## src/rtl/adc_serial_pkg.sv

```systemverilog
// Shared constants for the ADC serial transmitter: default sample and
// frame widths, and the frame FSM state encoding.
package adc_serial_pkg;

  localparam int DATA_W_DEF  = 12;
  localparam int FRAME_W_DEF = 16;

  localparam logic [1:0] ST_IDLE  = 2'd0;
  localparam logic [1:0] ST_LOAD  = 2'd1;
  localparam logic [1:0] ST_SHIFT = 2'd2;
  localparam logic [1:0] ST_TAIL  = 2'd3;

endpackage

```

## src/rtl/adc_serial_tx_fifo.sv

```systemverilog
// Small sample buffer between producer and the frame FSM.
// Ports: clk, reset (async, active-low), push/din, pop, full, empty, head.
module sample_fifo #(
  parameter int DATA_W     = 12,
  parameter int FIFO_DEPTH = 2
) (
  input  logic              clk,
  input  logic              reset,
  input  logic              push,
  input  logic [DATA_W-1:0] din,
  input  logic              pop,
  output logic              full,
  output logic              empty,
  output logic [DATA_W-1:0] head
);

  localparam int AW = (FIFO_DEPTH > 1) ? $clog2(FIFO_DEPTH) : 1;
  localparam logic [AW:0] FULL_CNT = (AW+1)'(FIFO_DEPTH);

  logic [DATA_W-1:0] mem [FIFO_DEPTH];
  logic [AW-1:0]     wr_ptr;
  logic [AW-1:0]     rd_ptr;
  logic [AW:0]       count;
  logic              do_push;
  logic              do_pop;

  assign full    = (count == FULL_CNT);
  assign empty   = (count == '0);
  assign head    = mem[rd_ptr];
  assign do_push = push & ~full;
  assign do_pop  = pop & ~empty;

  always_ff @(posedge clk) begin
    if (do_push) mem[wr_ptr] <= din;
  end

  always_ff @(posedge clk or negedge reset) begin
    if (!reset) begin
      wr_ptr <= '0;
      rd_ptr <= '0;
      count  <= '0;
    end else begin
      if (do_push) wr_ptr <= wr_ptr + 1'b1;
      if (do_pop)  rd_ptr <= rd_ptr + 1'b1;
      unique case ({do_push, do_pop})
        2'b10:   count <= count + 1'b1;
        2'b01:   count <= count - 1'b1;
        default: count <= count;
      endcase
    end
  end

endmodule

```

## src/rtl/adc_serial_tx.sv

```systemverilog
// Converter-side transmitter of the ADC serial link: buffers samples and
// shifts {zeros, sample} MSB first on SCLK falls while CS is low.
// Ports: clk, reset (async, active-low), data_in/data_valid/data_ready,
//   CS, SCLK (async pins), SDATA, busy, tx_done_tick, abort_tick,
//   underrun_tick.
module adc_serial_tx
  import adc_serial_pkg::*;
#(
  parameter int DATA_W      = DATA_W_DEF,
  parameter int FRAME_W     = FRAME_W_DEF,
  parameter int FIFO_DEPTH  = 2,
  parameter int SYNC_STAGES = 2
) (
  input  logic              clk,
  input  logic              reset,
  input  logic [DATA_W-1:0] data_in,
  input  logic              data_valid,
  output logic              data_ready,
  input  logic              CS,
  input  logic              SCLK,
  output logic              SDATA,
  output logic              busy,
  output logic              tx_done_tick,
  output logic              abort_tick,
  output logic              underrun_tick
);

  localparam int CW    = $clog2(FRAME_W);
  localparam int PAD_W = FRAME_W - DATA_W;
  localparam logic [CW-1:0] LAST_BIT = CW'(FRAME_W - 1);

  logic [SYNC_STAGES-1:0] cs_sync;
  logic [SYNC_STAGES-1:0] sclk_sync;
  logic                   cs_q;
  logic                   sclk_q;
  logic                   cs_now;
  logic                   sclk_now;
  logic                   cs_fall;
  logic                   cs_rise;
  logic                   sclk_fall;

  logic [1:0]         state;
  logic [CW-1:0]      bit_cnt;
  logic [FRAME_W-2:0] shreg;
  logic [DATA_W-1:0]  last_word;
  logic [DATA_W-1:0]  load_word;
  logic [FRAME_W-1:0] frame_word;

  logic              fifo_full;
  logic              fifo_empty;
  logic [DATA_W-1:0] fifo_head;
  logic              fifo_pop;

  // Idle-high reset values keep a released reset from faking an edge.
  always_ff @(posedge clk or negedge reset) begin
    if (!reset) begin
      cs_sync   <= '1;
      sclk_sync <= '1;
      cs_q      <= 1'b1;
      sclk_q    <= 1'b1;
    end else begin
      cs_sync   <= {cs_sync[SYNC_STAGES-2:0], CS};
      sclk_sync <= {sclk_sync[SYNC_STAGES-2:0], SCLK};
      cs_q      <= cs_now;
      sclk_q    <= sclk_now;
    end
  end

  assign cs_now    = cs_sync[SYNC_STAGES-1];
  assign sclk_now  = sclk_sync[SYNC_STAGES-1];
  assign cs_fall   = cs_q & ~cs_now;
  assign cs_rise   = ~cs_q & cs_now;
  assign sclk_fall = sclk_q & ~sclk_now;

  assign data_ready = ~fifo_full;
  assign busy       = (state != ST_IDLE);
  assign fifo_pop   = (state == ST_LOAD);

  // An empty buffer resends the previous sample.
  assign load_word  = fifo_empty ? last_word : fifo_head;
  assign frame_word = {{PAD_W{1'b0}}, load_word};

  sample_fifo #(
    .DATA_W     (DATA_W),
    .FIFO_DEPTH (FIFO_DEPTH)
  ) u_fifo (
    .clk   (clk),
    .reset (reset),
    .push  (data_valid),
    .din   (data_in),
    .pop   (fifo_pop),
    .full  (fifo_full),
    .empty (fifo_empty),
    .head  (fifo_head)
  );

  always_ff @(posedge clk or negedge reset) begin
    if (!reset) begin
      state         <= ST_IDLE;
      bit_cnt       <= '0;
      shreg         <= '0;
      last_word     <= '0;
      SDATA         <= 1'b1;
      tx_done_tick  <= 1'b0;
      abort_tick    <= 1'b0;
      underrun_tick <= 1'b0;
    end else begin
      tx_done_tick  <= 1'b0;
      abort_tick    <= 1'b0;
      underrun_tick <= 1'b0;
      unique case (state)
        ST_IDLE: begin
          SDATA <= 1'b1;
          if (cs_fall) state <= ST_LOAD;
        end
        ST_LOAD: begin
          last_word     <= load_word;
          underrun_tick <= fifo_empty;
          if (cs_rise) begin
            state      <= ST_IDLE;
            SDATA      <= 1'b1;
            abort_tick <= 1'b1;
          end else begin
            shreg   <= frame_word[FRAME_W-2:0];
            SDATA   <= frame_word[FRAME_W-1];
            bit_cnt <= '0;
            state   <= ST_SHIFT;
          end
        end
        ST_SHIFT: begin
          if (cs_rise) begin
            state      <= ST_IDLE;
            SDATA      <= 1'b1;
            abort_tick <= 1'b1;
          end else if (sclk_fall) begin
            if (bit_cnt == LAST_BIT) begin
              SDATA        <= 1'b1;
              tx_done_tick <= 1'b1;
              state        <= ST_TAIL;
            end else begin
              bit_cnt <= bit_cnt + 1'b1;
              SDATA   <= shreg[FRAME_W-2];
              shreg   <= {shreg[FRAME_W-3:0], 1'b0};
            end
          end
        end
        ST_TAIL: begin
          SDATA <= 1'b1;
          if (cs_rise) state <= ST_IDLE;
        end
        default: state <= ST_IDLE;
      endcase
    end
  end

endmodule

```

## config.mk

```make
export PLATFORM = ihp-sg13g2
export DESIGN_NAME = adc_serial_tx
export DESIGN_NICKNAME = d
export VERILOG_FILES = /design/src/rtl/adc_serial_pkg.sv /design/src/rtl/adc_serial_tx_fifo.sv /design/src/rtl/adc_serial_tx.sv
export SDC_FILE = /design/constraint.sdc
export NUM_CORES = 1
export LEC_CHECK = 0
export BUFFER_PORTS_ARGS = -buffer_cell sg13g2_buf_2
export CAP_MARGIN = 30
export CORE_ASPECT_RATIO = 1.75
export CORE_MARGIN = 20
export CORE_UTILIZATION = 30
export CTS_BUF_LIST = sg13g2_buf_8
export CTS_CLUSTER_DIAMETER = 150
export CTS_CLUSTER_SIZE = 7
export DETAILED_ROUTE_END_ITERATION = 10
export GPL_ROUTABILITY_DRIVEN = 0
export GPL_TIMING_DRIVEN = 0
export PLACE_DENSITY = 0.45
export SETUP_SLACK_MARGIN = 0.05
export SLEW_MARGIN = 20
export SYNTH_ARGS = -nofsm -noshare
export SYNTH_HDL_FRONTEND = slang
export SYNTH_SLANG_ARGS = --single-unit
```

## constraint.sdc

```tcl
create_clock -name clk -period 3.5 [get_ports clk]
set_clock_uncertainty 0.1 [all_clocks]
set_input_delay 0.525 -clock clk [delete_from_list [all_inputs] [get_ports clk]]
set_output_delay 0.525 -clock clk [all_outputs]
set_load 0.01 [all_outputs]
```

==> metrics.yaml, run 1 <==
run_status:
  status: "finished, violations left"
  violations: "max-fanout violations"
floorplan:
  die_y_um: 223
  dieArea_sq_um: 32100
  tap-cell-count: 0
  initial_core_util: 0.309
  rows: 47
  ioPinCount: 23
  die_w_um: 144
  core_area_sq_um: 18500
setup_path:
  endpoint_kind: "flop"
  r2r-end: "shreg[10]$_DFFE_PN0P_"
  critical_path_class: "reg2reg"
  cp_data_arrival_time_ps: 1710
  crit_path_max_fanout: 8
  crit_path_max_incr_delay_ps: 290
  reg2reg_setup_slack_ps: 1800
  cp_slowest_cell: "a21oi_2"
  reg2reg_depth: 6
  critPathLaunchType: "flop"
  worstPathRequired_ps: 3510
  r2r_start: "state[1]$_DFFE_PN0P_"
  crit_path_cell_trace: "nor2b_2 > nand3b_1 > a21oi_2 > buf_8 > buf_1 > mux2_1"
detailed_routing:
  drt_iter0_drc: 91
  drtAntennaViolNets: 0
  drcViolationCount: 0
  metal3_length_um: 3680
  viasPerCell: 5.90
  top_layer: "Metal4"
  routedWlPerCell_um: 28.2
  wirelength_um: 9970
  vias: 2082
  wl_metal2_um: 6180
  drt-pass1-iter-count: 4
  route.metal4.wl_um: 100
final_layout:
  diodes: 0
  syn2layout_area_growth_pct: 16.6
  drive_gt1_frac: 0.125
  nNetsFinal: 363
  final_common_cell: "dfrbpq_1"
  fin_area_sq_um: 6670
  most-common-layout-cells: "dfrbpq_1, mux2_1, o21ai_1"
clocking:
  cts_buffer_depth: 2
  clock_sink_count: 71
  cts_tree: "built"
  post-cts-setup-buffers: 0
  ctsHtreeMaxLevel: 4
  clock_latency_ps: 230
  path_clk_slew_ps: 30
  cts_buffers: 17
  cts-root-buf: "buf_8"
  cts_hold_buffers: 0
  cts-resized-gates: 0
flow_run:
  maxCapViolations: 0
sta:
  worst_slew_pin_slew_ps: 424
  fin_crit_ps: 1700
  setup_tns_ps: 0
  slew_viol_final: 0
  max_slew_margin: 0.831
  grt_setup_unrepaired: "false"
  setup_viol: 0
  hold_violations: 0
  finalCritPeriodShare: 0.487
  max_freq_mhz: 587
  drv_fanout: 1
global_route:
  grt_antenna_before_repair: 0
  gr-total-overflow: 0
  grt_usage: 0.0458
  grt_pass1_wl_um: 15100
  grt_max_degree: 17
  grt_pass1_vias: 2178
min_path:
  hold-path-endpoint: "sclk_sync[1]$_DFF_PN1_"
  min_path_type: "reg2reg"
  min_path_cells: 0
  hp-start: "sclk_sync[0]$_DFF_PN1_"
placed_design:
  placed_area_sq_um: 6220
  place_hpwl_um: 7620
  port_buffers: 22
synthesis:
  yosys.cell_types.count: 29
  syn_area_per_cell_sq_um: 21.7
  postSynthRegisterBits: 71
  synth_area_sq_um: 5720
  synth_cells: 264
  ys_warn_count: 1
  ys_seq_area_frac: 0.608
power:
  vdd_ir_drop_max_v: 0.00235
  p_per_area_nw_per_um2: 471
  p_leak_nw: 772
## state kept, by name, summed over array words and instances, names as in the netlist
signal	flops
bit_cnt	4
sclk_q	1
SDATA	1
u_fifo.mem	24
sclk_sync	2
cs_q	1
state	2
underrun_tick	1
shreg	15
tx_done_tick	1
cs_sync	2
u_fifo.count	2
u_fifo.wr_ptr	1
u_fifo.rd_ptr	1
abort_tick	1
last_word	12
## cell usage after synthesis (all sizes together)
cell | instances | share of area
mux2 | 60 | 0.19
or2 | 2 | 0.0032
a22oi | 1 | 0.0019
nand3b | 1 | 0.0022
dfrbpq | 71 | 0.61
o21ai | 31 | 0.049
nand2b | 7 | 0.011
and4 | 1 | 0.0025
nor2 | 16 | 0.020
a21oi | 10 | 0.017
tiehi | 1 | 0.0013
nor2b | 5 | 0.0086
and2 | 2 | 0.0032
nand4 | 2 | 0.0038
inv | 12 | 0.011
nand2 | 19 | 0.024
a21o | 1 | 0.0022
and3 | 1 | 0.0022
nand3 | 3 | 0.0048
xnor2 | 1 | 0.0025
nor4 | 1 | 0.0019
a221oi | 2 | 0.0051
xor2 | 1 | 0.0025
nor3 | 2 | 0.0032
buf | 11 | 0.017
## per-layer routing
| layer | vias up | track usage |
|---|---|---|
| Metal1 | 1125 | - |
| Metal2 | 933 | 0.134 |
| Metal3 | 24 | 0.0596 |
| Metal4 | 0 | 0 |
| Metal5 | - | 0 |
## cells by family after synthesis
group                  share of synthesized area
multiplexers                               0.190
flip-flops                                 0.608
AO/OA/AOI/OAI                             0.0752
other                                    0.00127
AND/OR/NAND/NOR                           0.0911
XOR/XNOR                                 0.00508
buffers and inverters                     0.0289
## through the flow
stage	util	power, W	instances	hold WS, ps	setup slack, ps
2_1_floorplan	-	0.00233	287	83.6	2220
3_3_place_gp	0.329	0.00252	309	84.8	1960
3_5_place_dp	0.336	0.00258	327	86.0	1720
4_1_cts	0.360	0.00318	353	97.2	1790
5_1_grt	0.360	0.00332	353	105	1680
6_report	0.360	0.00314	353	95.6	1800
## how the worst max path moves through the flow
stage | slack [ps] | cells past startpoint | to | startpoint
after global routing | 1680 | 6 | shreg[10]$_DFFE_PN0P_ | state[1]$_DFFE_PN0P_
after floorplan | 2220 | 4 | u_fifo.mem[0][10]$_DFFE_PP_ | data_valid
after detailed placement | 1720 | 6 | u_fifo.mem[0][2]$_DFFE_PP_ | data_valid
after global placement | 1960 | 5 | u_fifo.mem[0][6]$_DFFE_PP_ | data_valid
after CTS | 1790 | 6 | shreg[10]$_DFFE_PN0P_ | state[1]$_DFFE_PN0P_
final | 1800 | 6 | shreg[10]$_DFFE_PN0P_ | state[1]$_DFFE_PN0P_
## where the power goes
part / internal [W] / switching, W
sequential: 0.00158 / 0.000134
combinational: 0.000450 / 0.000390
clock: 0.000360 / 0.000223
total: 0.00239 / 0.000747
## area by class of cell
| type | count | area, sq um |
|---|---|---|
| Sequential cell | 71 | 3480 |
| Fill cell | 1187 | 11800 |
| Inverter | 12 | 65.3 |
| Tie cell | 24 | 174 |
| Timing Repair Buffer | 40 | 330 |
| Buffer | 11 | 99.8 |
| Multi-Input combinational cell | 169 | 2070 |
| Clock buffer | 17 | 401 |
| Clock inverter | 9 | 49.0 |
## critical path: cells and delay by family (launching register included)
kind | cells | cell delay (ps)
AO/OA/AOI/OAI | 1 | 290
AND/OR/NAND/NOR | 2 | 390
multiplexers | 1 | 200
buffers and inverters | 2 | 360
flip-flops | 1 | 240
(Power assumes the default switching activity.)
==> run 2, diff against run 1 <==
ABC_AREA = 1   (was unset)
PLACE_DENSITY = 0.47   (was 0.45)
clock period = 1.4 ns   (was 3.5 ns; I/O delays follow)
==> metrics.yaml, run 2 <==
run_status:
  status: "finished, violations left"
  violations: "max-fanout violations"
global_route:
  grt_antenna_before_repair: 0  # unchanged
  grt_max_degree: 17  # unchanged
  gr-total-overflow: 0  # unchanged
  grt_pass1_wl_um: 17700  # +17%
  grt_usage: 0.0495  # +0.00373
  grt_pass1_vias: 2716  # +25%
placed_design:
  place_ws_ps: -354  # -2080 ps
  placed_area_sq_um: 6510  # +4.8%
  place_hpwl_um: 8680  # +14%
  port_buffers: 22  # unchanged
  place_inst: 453  # +39%
final_layout:
  fin_area_sq_um: 7200  # +8.0%
  stdcell_count: 494  # +40%
  final_common_cell: "nand2_1"
  nNetsFinal: 504  # +39%
  diodes: 0  # unchanged
  drive_gt1_frac: 0.162  # +0.0373
  top_register: "u_fifo.mem"
  most-common-layout-cells: "nand2_1, dfrbpq_1, inv_1"
  top_regs: "u_fifo.mem: 24 flops, shreg: 15 flops, last_word: 12 flops"
  syn2layout_area_growth_pct: 20.4
  largest_reg_flops: 24  # unchanged
sta:
  slew_viol_final: 0  # unchanged
  max_slew_margin: 0.896  # +0.0651
  worst_slew_pin_slew_ps: 261  # -163 ps
  setup_viol: 0  # unchanged
  grt_setup_unrepaired: "false"
  max_freq_mhz: 806  # +37%
  finalCritPeriodShare: 0.886  # +0.399
  hold_slack_ps: 72.6  # -23.0 ps
  setup_ws_ps: 159  # -1640 ps
  fin_crit_ps: 1240  # -463 ps
  hold_violations: 0  # unchanged
  drv_fanout: 1  # unchanged
synthesis:
  ys_warn_count: 1  # unchanged
  ys_top_cells_by_area: "dfrbpq_1, nand2_1, o21ai_1"
  ys.flop_type: "dfrbpq_1"
  postSynthRegisterBits: 71  # unchanged
  synth_top_area_share: 0.582  # -0.0264
  ys_seq_area_frac: 0.582  # -0.0264
  synth_area_sq_um: 5980  # +4.5%
  synth_cells: 385  # +46%
  yosysMostFrequentCell: "nand2_1"
  synth_top_area_cell: "dfrbpq_1"
  syn_area_per_cell_sq_um: 15.5  # -28%
  yosys.cell_types.count: 22  # -24%
  yosys-top-cells-count: "nand2_1, dfrbpq_1, o21ai_1"
setup_path:
  r2r_start: "state[0]$_DFFE_PN0P_"
  critPathTopFamily: "buffers and inverters"
  critical_path_class: "reg2reg"
  critPathLaunch: "state[0]$_DFFE_PN0P_"
  critPathLaunchType: "flop"
  cp_slowest_cell: "dfrbpq_2"
  crit_path_max_incr_delay_ps: 200  # -90 ps
  worstPathRequired_ps: 1410  # -2100 ps
  endpoint_kind: "flop"
  crit_path_cell_trace: "inv_4 > nand2_2 > buf_8 > nor2_2 > nand2_2 > a21oi_2 > buf_8 > buf_8 > buf_4 > nand2_1 > nand2_1"
  crit_top_cell: "buf_8"
  crit_path_max_fanout: 8  # unchanged
  crit_buf_inv: 5  # +3
  cp_data_arrival_time_ps: 1250  # -460 ps
clocking:
  clock_latency_ps: 230  # about the same
  cts-root-buf: "buf_8"
  clock_sink_count: 71  # unchanged
  cts_buffers: 17  # unchanged
  cts_buffer_depth: 2  # unchanged
  cts_tree: "built"
  path_clk_slew_ps: 30  # about the same
  ctsHtreeMaxLevel: 4  # unchanged
floorplan:
  ioPinCount: 23  # unchanged
  initial_core_util: 0.311  # +0.00156
  rows: 48  # +2.1%
  die_w_um: 147  # +1.6%
  dieArea_sq_um: 33300  # +3.5%
  die_y_um: 227  # +1.8%
  core_area_sq_um: 19200  # +4.0%
  tap-cell-count: 0  # unchanged
power:
  vdd_ir_drop_max_v: 0.00905  # +280%
  p_per_area_nw_per_um2: 1080  # +130%
  p_leak_nw: 779  # +0.94%
  total_power_w: 0.00775  # +150%
detailed_routing:
  routedWlPerCell_um: 22.8  # -19%
  drcViolationCount: 0  # unchanged
  wirelength_um: 11200  # +13%
  vias: 2686  # +29%
  viasPerCell: 5.44  # -7.8%
  wl_metal2_um: 7010  # +13%
  route.metal4.wl_um: 163  # +63%
  drt-pass1-iter-count: 4  # unchanged
  metal3_length_um: 4070  # +11%
  drtAntennaViolNets: 0  # unchanged
  drt_iter0_drc: 71  # -22%
flow_run:
  maxCapViolations: 0  # unchanged
min_path:
  hp-start: "data_in[1]"
  min_path_type: "in2reg"
==> run 2: cells by family (layout without fill, tap and decap cells) <==
group           Yosys count  count (layout)  share of synthesized area
simple gates            207             207                      0.266
xor+xnor                  2               2                    0.00486
compound gates           47              47                     0.0722
mux                       6               6                     0.0182
flops                    71              71                      0.582
other cells               1              24                    0.00121
buf+inv                  51             137                     0.0552
==> run 2: worst reg2reg max path, delay by kind of cell, from the launching register on <==
family,cells,stage delay [ps]
buffers and inverters,5,420
flip-flops,1,200
AND/OR/NAND/NOR,5,310
AO/OA/AOI/OAI,1,100
==> run 2: routing by layer <==
metal,track usage,vias up,part of all wire
Metal1,-,1454,-
Metal2,0.141,1206,0.62
Metal3,0.0660,26,0.36
Metal4,0,0,0.014
Metal5,0,-,0
==> run 2: path summary, 6_finish.rpt <==
kind / endpoint / slack [ps] / cells after the start
max reg2reg: shreg[10]$_DFFE_PN0P_ / 160 / 11
max: shreg[10]$_DFFE_PN0P_ / 160 / 11
min in group asynchronous: shreg[13]$_DFFE_PN0P_ / 280 / 2
max in group asynchronous: bit_cnt[1]$_DFFE_PN0P_ / 600 / 3
min: u_fifo.mem[0][1]$_DFFE_PP_ / 70 / 3
min reg2reg: sclk_sync[1]$_DFF_PN1_ / 90 / 0
==> run 2: final cells by class <==
class                           instances  area (sq um)
Fill cell                            1271         12000
Sequential cell                        71          3480
Multi-Input combinational cell        262          2180
Timing Repair Buffer                   60           557
Clock buffer                           17           401
Inverter                               38           218
Tie cell                               24           174
Buffer                                 13           136
Clock inverter                          9          49.0
==> run 2: power by group <==
group	switching, W	internal [W]	total, W
clock network	0.000585	0.000902	0.00149
registers	0.000261	0.00387	0.00413
logic	0.00125	0.000883	0.00213
total	0.00209	0.00565	0.00775
==> run 2: stage by stage <==
stage	util	TNS [ps]
detailed placement	0.338	-3710
CTS	0.367	0
finish	0.374	0
global route	0.374	0
global placement	0.330	-4.87
floorplan	-	0
==> run 2: timing repair <==
action,4_1_cts,5_1_grt
gates resized for setup,14,18
endpoints found under the hold margin,2,0
setup buffers,2,11
hold buffers,2,0
gates cloned,0,0
setup endpoints to repair,53,47
pin swaps,2,3
==> run 3, diff against run 2 <==
PLACE_DENSITY = unset   (was 0.47)
PLACE_DENSITY_LB_ADDON = 0.12   (was unset)
==> metrics.yaml, run 3 (synthesis gave the netlist of run 2 again) <==
power:
  p_clk_frac: 0.191  # about the same
  p_per_area_nw_per_um2: 1070  # -0.54%
  vdd_ir_drop_max_v: 0.00935  # +3.3%
  internal_power_w: 0.00562  # -0.58%
  p_sw_w: 0.00207  # -1.1%
  combPwrFrac: 0.272  # -0.003
  total_power_w: 0.00769  # -0.72%
  swShare: 0.269  # -0.000984
  seqPwrFrac: 0.537  # +0.004
  p_leak_nw: 778  # -0.12%
detailed_routing:
  routedWlPerCell_um: 22.9  # +0.37%
  drtAntennaViolNets: 0  # unchanged
  metal3_length_um: 4090  # +0.52%
  vias: 2662  # -0.89%
  wirelength_um: 11300  # +0.37%
  wl_metal2_um: 6810  # -2.9%
  drcViolationCount: 0  # unchanged
  route.metal4.wl_um: 388  # +140%
  drt_iter0_drc: 85  # +20%
  viasPerCell: 5.39  # -0.89%
  drt-pass1-iter-count: 4  # unchanged
global_route:
  grt_pass1_vias: 2775  # +2.2%
  grt_antenna_before_repair: 0  # unchanged
  grt_max_degree: 17  # unchanged
  grt_pass1_wl_um: 18000  # +1.6%
  gr-total-overflow: 0  # unchanged
  grt_usage: 0.0506  # +0.00111
setup_path:
  reg2reg_setup_slack_ps: 130  # -30 ps
  reg2reg_depth: 11  # unchanged
  crit_path_cell_trace: "inv_4 > nand2_2 > buf_4 > nor2_2 > nand2_2 > a21oi_2 > buf_8 > buf_8 > buf_4 > nand2_1 > nand2_1"
  critPathLaunchType: "flop"
  critPathLaunch: "state[0]$_DFFE_PN0P_"
  crit_buf_inv: 5  # unchanged
  cp_data_arrival_time_ps: 1280  # +30 ps
  critical_path_class: "reg2reg"
  critPathTopFamily: "buffers and inverters"
  r2r_start: "state[0]$_DFFE_PN0P_"
  endpoint_kind: "flop"
  worstPathRequired_ps: 1410  # about the same
  path_depth: 11  # unchanged
  crit_path_max_fanout: 8  # unchanged
  crit_path_max_incr_delay_ps: 200  # about the same
  r2r-end: "SDATA$_DFFE_PN1P_"
  crit_path_end: "SDATA$_DFFE_PN1P_"
  cp_slowest_cell: "dfrbpq_2"
floorplan:
  die_w_um: 147  # unchanged
  core_area_sq_um: 19200  # unchanged
  dieArea_sq_um: 33300  # unchanged
  tap-cell-count: 0  # unchanged
  die_y_um: 227  # unchanged
  initial_core_util: 0.311  # unchanged
  ioPinCount: 23  # unchanged
  rows: 48  # unchanged
run_status:
  violations: "max-fanout violations"
  status: "finished, violations left"
flow_run:
  maxCapViolations: 0  # unchanged
sta:
  hold_violations: 0  # unchanged
  grt_setup_unrepaired: "false"
  drv_fanout: 1  # unchanged
  max_slew_margin: 0.902  # +0.00601
  worst_slew_pin_slew_ps: 246  # -15.1 ps
  setup_viol: 0  # unchanged
  finalCritPeriodShare: 0.906  # +0.0198
  slew_viol_final: 0  # unchanged
  fin_crit_ps: 1270  # +27.7 ps
  setup_ws_ps: 131  # -27.7 ps
  max_freq_mhz: 788  # -2.2%
clocking:
  clock_latency_ps: 230  # about the same
  cts-root-buf: "buf_8"
  clock_sink_count: 71  # unchanged
  cts_tree: "built"
  path_clk_slew_ps: 30  # about the same
  ctsHtreeMaxLevel: 4  # unchanged
  cts_buffer_depth: 2  # unchanged
  cts_buffers: 17  # unchanged
final_layout:
  most-common-layout-cells: "nand2_1, dfrbpq_1, inv_1"
  multi_input_area_sq_um: 2180  # unchanged
  final_common_cell: "nand2_1"
  utilization: 0.373  # -0.000660
  fillCellCount: 1279  # +0.63%
  largest_reg_flops: 24  # unchanged
  fin_area_sq_um: 7190  # -0.18%
  top_register: "u_fifo.mem"
  syn2layout_area_growth_pct: 20.2
  diodes: 0  # unchanged
  top_regs: "u_fifo.mem: 24 flops, shreg: 15 flops, last_word: 12 flops"
  nNetsFinal: 504  # unchanged
  register_area_sq_um: 3480  # unchanged
  stdcell_count: 494  # unchanged
  drive_gt1_frac: 0.152  # -0.0101
placed_design:
  place_inst: 453  # unchanged
  placed_area_sq_um: 6510  # unchanged
  port_buffers: 22  # unchanged
  place_hpwl_um: 8620  # -0.71%
  place_ws_ps: -327  # +27.0 ps
min_path:
  min_path_type: "in2reg"
  hp-start: "data_in[9]"
## run 3: worst register-to-register path, stage by stage, from the launching register on
cell and delay, ps:
dfrbpq_2 200, inv_4 40, nand2_2 60, buf_4 110, nor2_2 80, nand2_2 80
a21oi_2 110, buf_8 110, buf_8 70, buf_4 110, nand2_1 60, nand2_1 30
## run 3: routing by layer
metal | track usage | vias to the layer above | share of wire
Metal1 | - | 1453 | -
Metal2 | 0.141 | 1177 | 0.60
Metal3 | 0.0673 | 32 | 0.36
Metal4 | 0.00388 | 0 | 0.034
Metal5 | 0 | - | 0
## run 3: worst min-delay path by stage
stage                                 end  slack, ps  cells after the start
2_1_floorplan        cs_sync[1]$_DFF_PN1_         80                      0
6_report       u_fifo.mem[0][9]$_DFFE_PP_         70                      3
4_1_cts        u_fifo.mem[0][9]$_DFFE_PP_         50                      3
5_1_grt        u_fifo.mem[0][9]$_DFFE_PP_         50                      3
3_5_place_dp       sclk_sync[1]$_DFF_PN1_         80                      0
3_3_place_gp         cs_sync[1]$_DFF_PN1_         80                      0
## run 3: area by class of cell
| class | count | area share |
|---|---|---|
| flip-flops and latches | 71 | 0.484 |
| multi-input cells | 262 | 0.304 |
| repair buffers | 60 | 0.0762 |
| clock buffers | 17 | 0.0558 |
| inverters | 38 | 0.0300 |
| tie cells | 24 | 0.0242 |
| plain buffers | 13 | 0.0187 |
| clock inverters | 9 | 0.00682 |
## run 3: what timing repair did
item,in CTS,in global routing
endpoints found under the setup margin,51,37
setup buffers,4,9
hold endpoints to repair,2,0
pin swaps,3,2
gates resized for setup,15,12
hold buffers,2,0
## run 3: through the flow
| step | TNS [ps] | hold slack (ps) |
|---|---|---|
| after floorplan | 0 | 83.6 |
| after global placement | -93.8 | 84.9 |
| after detailed placement | -3770 | 84.2 |
| after CTS | 0 | 51.2 |
| after global routing | 0 | 49.8 |
| final | 0 | 71.5 |
## run 3: power groups by stage
stage / Sequential (W) / Clock, W / Combinational [W]
CTS: 0.00413 / 0.00152 / 0.00206
global placement: 0.00414 / 0 / 0.00182
floorplan: 0.00408 / 0 / 0.00135
finish: 0.00413 / 0.00147 / 0.00209
detailed placement: 0.00415 / 0 / 0.00197
global route: 0.00419 / 0.00160 / 0.00241
